<file path="config.mk">
export PLATFORM = ihp-sg13g2
export DESIGN_NAME = shift_add_mult_flat
export DESIGN_NICKNAME = d
export VERILOG_FILES = /design/src/rtl/shift_add_mult_if.sv /design/src/rtl/shift_add_mult.sv /design/src/flat_wrapper.sv
export SDC_FILE = /design/constraint.sdc
export NUM_CORES = 1
export LEC_CHECK = 0
export BUFFER_PORTS_ARGS = -buffer_cell sg13g2_buf_2
export CORE_MARGIN = 20
export CORE_UTILIZATION = 55
export CTS_CLUSTER_DIAMETER = 80
export DETAILED_ROUTE_END_ITERATION = 12
export PLACE_DENSITY = 0.77
export SLEW_MARGIN = 40
export SYNTH_ARGS = -nofsm -noshare
export SYNTH_HDL_FRONTEND = slang
export SYNTH_SLANG_ARGS = --single-unit
</file>
<file path="constraint.sdc">
create_clock -name Clk -period 2.55 [get_ports Clk]
set_clock_uncertainty 0.05 [all_clocks]
set_input_delay 0.6375 -clock Clk [delete_from_list [all_inputs] [get_ports Clk]]
set_output_delay 0.6375 -clock Clk [all_outputs]
set_load 0.02 [all_outputs]
</file>
<file path="src/rtl/shift_add_mult_if.sv">
// Request/result bundle for the sequential shift-add multiplier.
// The master drives operands and controls; the slave returns status and the product.
interface shift_add_mult_if #(
  parameter int WIDTH = 16
);
  logic               start;
  logic               signed_mode;
  logic               acc_en;
  logic               acc_clr;
  logic [WIDTH-1:0]   multiplicand;
  logic [WIDTH-1:0]   multiplier;
  logic               busy;
  logic               done;
  logic [2*WIDTH-1:0] product;

  modport master (
    output start, signed_mode, acc_en, acc_clr, multiplicand, multiplier,
    input  busy, done, product
  );

  modport slave (
    input  start, signed_mode, acc_en, acc_clr, multiplicand, multiplier,
    output busy, done, product
  );
endinterface

</file>
<file path="src/rtl/shift_add_mult.sv">
// Radix-2 shift-add multiplier: magnitude multiply over WIDTH cycles, then one
// fix-up cycle that applies the sign and either overwrites or accumulates.
module shift_add_mult #(
  parameter int WIDTH = 16
) (
  input  logic            Clk,
  input  logic            rst_n,
  shift_add_mult_if.slave bus
);

  localparam int CW = $clog2(WIDTH + 1);

  typedef enum logic [1:0] {
    IDLE = 2'd0,
    CALC = 2'd1,
    FIX  = 2'd2
  } state_t;

  state_t             r_state;
  state_t             w_next;

  logic [WIDTH-1:0]   r_a_mag;
  logic               r_sign;
  logic               r_acc;
  logic [2*WIDTH:0]   r_work;
  logic [CW-1:0]      r_count;
  logic [2*WIDTH-1:0] r_product;
  logic               r_done;

  logic               w_load;
  logic               w_step;
  logic               w_fix;
  logic               w_clr;

  logic [WIDTH-1:0]   w_a_mag;
  logic [WIDTH-1:0]   w_b_mag;
  logic               w_sign;
  logic [WIDTH-1:0]   w_addend;
  logic [WIDTH:0]     w_sum;
  logic [2*WIDTH:0]   w_work_step;
  logic [2*WIDTH-1:0] w_raw;
  logic [2*WIDTH-1:0] w_raw_s;
  logic [2*WIDTH-1:0] w_fix_val;

  // Magnitudes fit in WIDTH unsigned bits, including -2^(WIDTH-1).
  assign w_a_mag = (bus.signed_mode && bus.multiplicand[WIDTH-1]) ? -bus.multiplicand
                                                                   : bus.multiplicand;
  assign w_b_mag = (bus.signed_mode && bus.multiplier[WIDTH-1])   ? -bus.multiplier
                                                                   : bus.multiplier;
  assign w_sign  = bus.signed_mode & (bus.multiplicand[WIDTH-1] ^ bus.multiplier[WIDTH-1]);

  // Upper part is < 2^WIDTH after each shift, so the sum never exceeds WIDTH+1 bits.
  assign w_addend    = r_work[0] ? r_a_mag : '0;
  assign w_sum       = r_work[2*WIDTH:WIDTH] + {1'b0, w_addend};
  assign w_work_step = {1'b0, w_sum, r_work[WIDTH-1:1]};

  assign w_raw     = r_work[2*WIDTH-1:0];
  assign w_raw_s   = r_sign ? -w_raw : w_raw;
  assign w_fix_val = r_acc ? (r_product + w_raw_s) : w_raw_s;

  always_ff @(posedge Clk or negedge rst_n) begin
    if (!rst_n) r_state <= IDLE;
    else        r_state <= w_next;
  end

  always_comb begin
    w_next = r_state;
    w_load = 1'b0;
    w_step = 1'b0;
    w_fix  = 1'b0;
    w_clr  = 1'b0;
    case (r_state)
      IDLE: begin
        w_clr = bus.acc_clr;
        if (bus.start) begin
          w_load = 1'b1;
          w_next = CALC;
        end
      end
      CALC: begin
        w_step = 1'b1;
        if (r_count == CW'(1)) w_next = FIX;
      end
      FIX: begin
        w_fix  = 1'b1;
        w_next = IDLE;
      end
      default: w_next = IDLE;
    endcase
  end

  always_ff @(posedge Clk or negedge rst_n) begin
    if (!rst_n) begin
      r_a_mag   <= '0;
      r_sign    <= 1'b0;
      r_acc     <= 1'b0;
      r_work    <= '0;
      r_count   <= '0;
      r_product <= '0;
      r_done    <= 1'b0;
    end else begin
      r_done <= w_fix;
      if (w_load) begin
        r_a_mag <= w_a_mag;
        r_sign  <= w_sign;
        r_acc   <= bus.acc_en;
        r_work  <= {{(WIDTH+1){1'b0}}, w_b_mag};
        r_count <= CW'(WIDTH);
      end else if (w_step) begin
        r_work  <= w_work_step;
        r_count <= r_count - CW'(1);
      end
      // A clear issued with start lands before FIX, so accumulation starts from zero.
      if (w_fix)      r_product <= w_fix_val;
      else if (w_clr) r_product <= '0;
    end
  end

  assign bus.busy    = (r_state != IDLE);
  assign bus.done    = r_done;
  assign bus.product = r_product;

endmodule

</file>
<file path="src/flat_wrapper.sv">
// flat-port wrapper written by rule: the top's interface ports become plain ports
module shift_add_mult_flat 
#(
  parameter int WIDTH = 16
)
  (Clk, rst_n, bus_start, bus_signed_mode, bus_acc_en, bus_acc_clr, bus_multiplicand, bus_multiplier, bus_busy, bus_done, bus_product);
  shift_add_mult_if #(.WIDTH(WIDTH)) bus_i ();
  input  logic Clk;
  input  logic rst_n;
  input wire logic [$bits(bus_i.start)-1:0] bus_start;
  input wire logic [$bits(bus_i.signed_mode)-1:0] bus_signed_mode;
  input wire logic [$bits(bus_i.acc_en)-1:0] bus_acc_en;
  input wire logic [$bits(bus_i.acc_clr)-1:0] bus_acc_clr;
  input wire logic [$bits(bus_i.multiplicand)-1:0] bus_multiplicand;
  input wire logic [$bits(bus_i.multiplier)-1:0] bus_multiplier;
  output wire logic [$bits(bus_i.busy)-1:0] bus_busy;
  output wire logic [$bits(bus_i.done)-1:0] bus_done;
  output wire logic [$bits(bus_i.product)-1:0] bus_product;
  assign bus_i.start = bus_start;
  assign bus_i.signed_mode = bus_signed_mode;
  assign bus_i.acc_en = bus_acc_en;
  assign bus_i.acc_clr = bus_acc_clr;
  assign bus_i.multiplicand = bus_multiplicand;
  assign bus_i.multiplier = bus_multiplier;
  assign bus_busy = bus_i.busy;
  assign bus_done = bus_i.done;
  assign bus_product = bus_i.product;
  shift_add_mult #(.WIDTH(WIDTH)) u_core (.Clk(Clk), .rst_n(rst_n), .bus(bus_i));
endmodule
</file>
==> impl_metrics.json <==
{
  "outcome": "finished, violations left",
  "violations": "max-fanout violations, negative setup slack",
  "ys_warn_count": 1,
  "dpl_cell_area_um2": 17900,
  "crit_slowest_cell": "mux4_1",
  "register_area_um2": 4430,
  "clk_latency_ps": 310,
  "die_w_um": 211,
  "drt-initial-drc-count": 673,
  "ios": 72,
  "die_y_um": 211,
  "combPwrFrac": 0.558,
  "drt-total-wl_um": 35500,
  "cp_cell_sequence": "or4_1 > buf_2 > o21ai_1 > o21ai_1 > a221oi_1 > a221oi_1 > buf_2 > a22oi_1 > or3_1 > a21oi_2 > nor3_2 > a21oi_2 > a221oi_1 > buf_2 > buf_2 > nor3_2 > nand2b_1 > a21oi_2 > nor3_2 > mux4_1 > nand2_2",
  "metal4_length_um": 2010,
  "slew_headroom": 0.864,
  "ys_seq_area_frac": 0.275,
  "reg2reg_slack_ps": -270,
  "io_buffers": 71,
  "die_area_um2": 44400,
  "fmax_ghz": 0.354,
  "worst-path-stages": 21,
  "final_cells": 1614,
  "grt_overflow": 0,
  "rr_startpoint": "u_core.r_work[0]",
  "fin_crit_sh": 1.11,
  "h-tree-depth": 4,
  "cts_buffers": 17,
  "rr_endpoint": "u_core.bus.product[30]",
  "power.internal_w": 0.00614,
  "cts.sinks": 90,
  "clkPwrFrac": 0.137,
  "rows": 44,
  "synth_area_um2": 16000,
  "ys_types": 35,
  "viasPerCell": 6.17,
  "ant_nets": 0,
  "min_from": "u_core.r_a_mag[8]",
  "dr.pass1.iters": 7,
  "start_util": 0.565,
  "drv_fanout": 1,
  "finalCriticalPeriod_ps": 2820,
  "hpwl_um": 27600,
  "max_stage_delay_ps": 260,
  "netSwitchingFraction": 0.402,
  "antenna_found_initial": 0,
  "path_class": "reg -> reg",
  "path_buf_inv": 4,
  "vias": 9964,
  "critPathRequiredTime_ps": 2690,
  "vdd_drop_max_mv": 8.90,
  "final-hold-violation-count": 0,
  "cp.arrival_ps": 2970,
  "wl_metal2_um": 17100,
  "finalMaxSlewViolations": 0,
  "nWellTaps": 0,
  "design_area_um2": 19300,
  "setup_viol": 11,
  "max_cap_violations": 0,
  "p_switching_w": 0.00413,
  "crit_start": "u_core.r_work[0]",
  "fp.coreArea_um2": 28300,
  "drive_above_1_share": 0.125,
  "cpMostUsedCell": "buf_2",
  "wl_per_cell_um": 22.0,
  "multiInputGateArea_um2": 10400,
  "grt_pass1_vias": 9594,
  "path_clk_slew_ps": 30,
  "grt.total_usage": 0.106,
  "cp_max_fo": 4,
  "grt_pass1_wl_um": 57200,
  "total_leakage_power_nw": 671,
  "wl_metal3_um": 16300,
  "cts-root-buf": "buf_8",
  "cp-start-kind": "register",
  "num-fill-cells": 1480,
  "grt_max_degree": 17,
  "p_per_area_nw_per_um2": 531,
  "tns_ps": -1400,
  "pwr-share-seq": 0.305,
  "syn_nets": 1332,
  "synthesis.instances": 1294,
  "cts_tree": "built",
  "syn_avg_cell_area_um2": 12.4,
  "cts_buffer_depth": 2,
  "drc": 0,
  "syn_to_final_growth_pct": 20.8,
  "worst_pin_slew_ps": 342,
  "rsz0062_at_grt": "yes",
  "synth-seq-cells": 90,
  "hp-class": "reg -> reg",
  "antenna_cells": 0,
  "r2r_cells": 21,
  "nets": 1648,
  "worst_slack_ps": -273,
  "cp-end-kind": "register",
  "gp_congestion": 0.547,
  "dp.cells": 1540,
  "worst_path_dominant_cell_family": "compound AO/OA/AOI/OAI gates",
  "endpoint": "u_core.bus.product[30]"
}
-- sequential cells by signal (all words and copies together), names as in the netlist --
register,count
u_core.bus.done,1
u_core.bus.product,32
u_core.r_a_mag,16
u_core.r_acc,1
u_core.r_count,5
u_core.r_sign,1
u_core.r_state,2
u_core.r_work,32
-- layer usage --
layer,GRT usage,part of all wire,vias to the layer above
Metal5,0,0.0012,-
Metal4,0.000597,0.057,8
Metal2,0.253,0.48,4415
Metal3,0.177,0.46,401
Metal1,-,-,5140
-- Yosys cell counts --
| cell type | instances | share of area |
|---|---|---|
| xnor2_1 | 98 | 0.089 |
| buf_2 | 10 | 0.0057 |
| mux4_1 | 1 | 0.0024 |
| nor2_1 | 103 | 0.047 |
| or3_1 | 7 | 0.0056 |
| a221oi_1 | 20 | 0.018 |
| nor3_1 | 32 | 0.018 |
| and4_1 | 2 | 0.0018 |
| nor4_1 | 8 | 0.0054 |
| buf_4 | 8 | 0.0073 |
| nor2_2 | 1 | 0.00068 |
| buf_1 | 98 | 0.044 |
| dfrbpq_1 | 90 | 0.28 |
| nand2_2 | 7 | 0.0048 |
| mux2_1 | 3 | 0.0034 |
| nand2_1 | 150 | 0.068 |
| xor2_1 | 40 | 0.036 |
| nor4_2 | 2 | 0.0027 |
| a21oi_2 | 6 | 0.0054 |
| inv_1 | 54 | 0.018 |
| nand3_1 | 63 | 0.036 |
| nand4_1 | 28 | 0.019 |
| buf_8 | 4 | 0.0059 |
| nand3b_1 | 13 | 0.010 |
| and3_1 | 6 | 0.0048 |
| nor3_2 | 6 | 0.0061 |
| a21o_1 | 25 | 0.020 |
| o21ai_1 | 186 | 0.11 |
| a21oi_1 | 82 | 0.046 |
| or2_1 | 16 | 0.0091 |
| nor2b_1 | 29 | 0.016 |
| nand2b_1 | 25 | 0.014 |
| or4_1 | 9 | 0.0082 |
| a22oi_1 | 37 | 0.025 |
| and2_1 | 25 | 0.014 |
-- logic make-up (layout without fill, tap and decap cells) --
| group | Yosys count | count (layout) | share of synthesized area |
|---|---|---|---|
| muxes | 4 | 4 | 0.00578 |
| xor gates and xnor gates | 138 | 138 | 0.125 |
| and+or+nand+nor | 532 | 532 | 0.292 |
| DFF | 90 | 90 | 0.275 |
| buffers and inverters | 174 | 494 | 0.0816 |
| AOI/OAI and AO/OA | 356 | 356 | 0.220 |
-- through the flow --
step	setup WS, ps	total power [W]	hold WS, ps	util
4_1_cts	-203	0.0101	234	0.676
3_5_place_dp	-271	0.00835	226	0.632
6_report	-273	0.0103	232	0.682
5_1_grt	-423	0.0110	245	0.682
3_3_place_gp	-178	0.00819	227	0.632
2_1_floorplan	-137	0.00677	212	-
-- final cells by class --
type	count	area share
clock buffer	17	0.0387
clock inverter	6	0.00169
inverter	54	0.0153
multi-input combinational	1030	0.540
sequential	90	0.229
timing repair buffer	417	0.175
-- cells in the final DEF (no fill, tap or decap), types with 10 or more instances in the layout --
cell,count
nor2b_1,29
nor3_2,10
a22oi_1,37
a221oi_1,20
a21oi_1,67
nand3b_1,13
xnor2_1,98
buf_16,16
xor2_1,40
nand3_1,63
nand2_1,150
nand2b_1,25
nor2_1,99
inv_1,59
or2_1,16
nor3_1,28
buf_1,291
dfrbpq_2,10
o21ai_1,186
nand4_1,28
and2_1,25
a21oi_2,21
a21o_1,25
dfrbpq_1,80
buf_2,114
-- worst min-delay path, stage by stage, from the launching register on --
cell,delay (ps)
dfrbpq_1,170
nand2_1,30
o21ai_1,40
-- power by group through the flow --
stage          combinational, W  clock, W  sequential (W)
2_1_floorplan           0.00381         0         0.00296
3_3_place_gp            0.00508         0         0.00311
3_5_place_dp            0.00522         0         0.00313
4_1_cts                 0.00552   0.00142         0.00313
5_1_grt                 0.00629   0.00148         0.00320
6_report                0.00573   0.00140         0.00313
-- what timing repair did --
item,in CTS,in global routing
setup endpoints to repair,18,22
setup buffers,54,15
cloned,0,0
pin swaps,57,50
hold buffers,0,0
gates resized for setup,41,28
-- worst min-delay path by stage --
stage	to	slack (ps)	cells after the start
2_1_floorplan	u_core.r_a_mag[3]	210	2
3_3_place_gp	u_core.r_a_mag[3]	230	2
3_5_place_dp	u_core.r_a_mag[8]	230	2
4_1_cts	u_core.r_a_mag[8]	230	2
5_1_grt	u_core.r_a_mag[8]	240	2
6_report	u_core.r_a_mag[8]	230	2
Note: power is estimated with default switching activity, not from simulation.
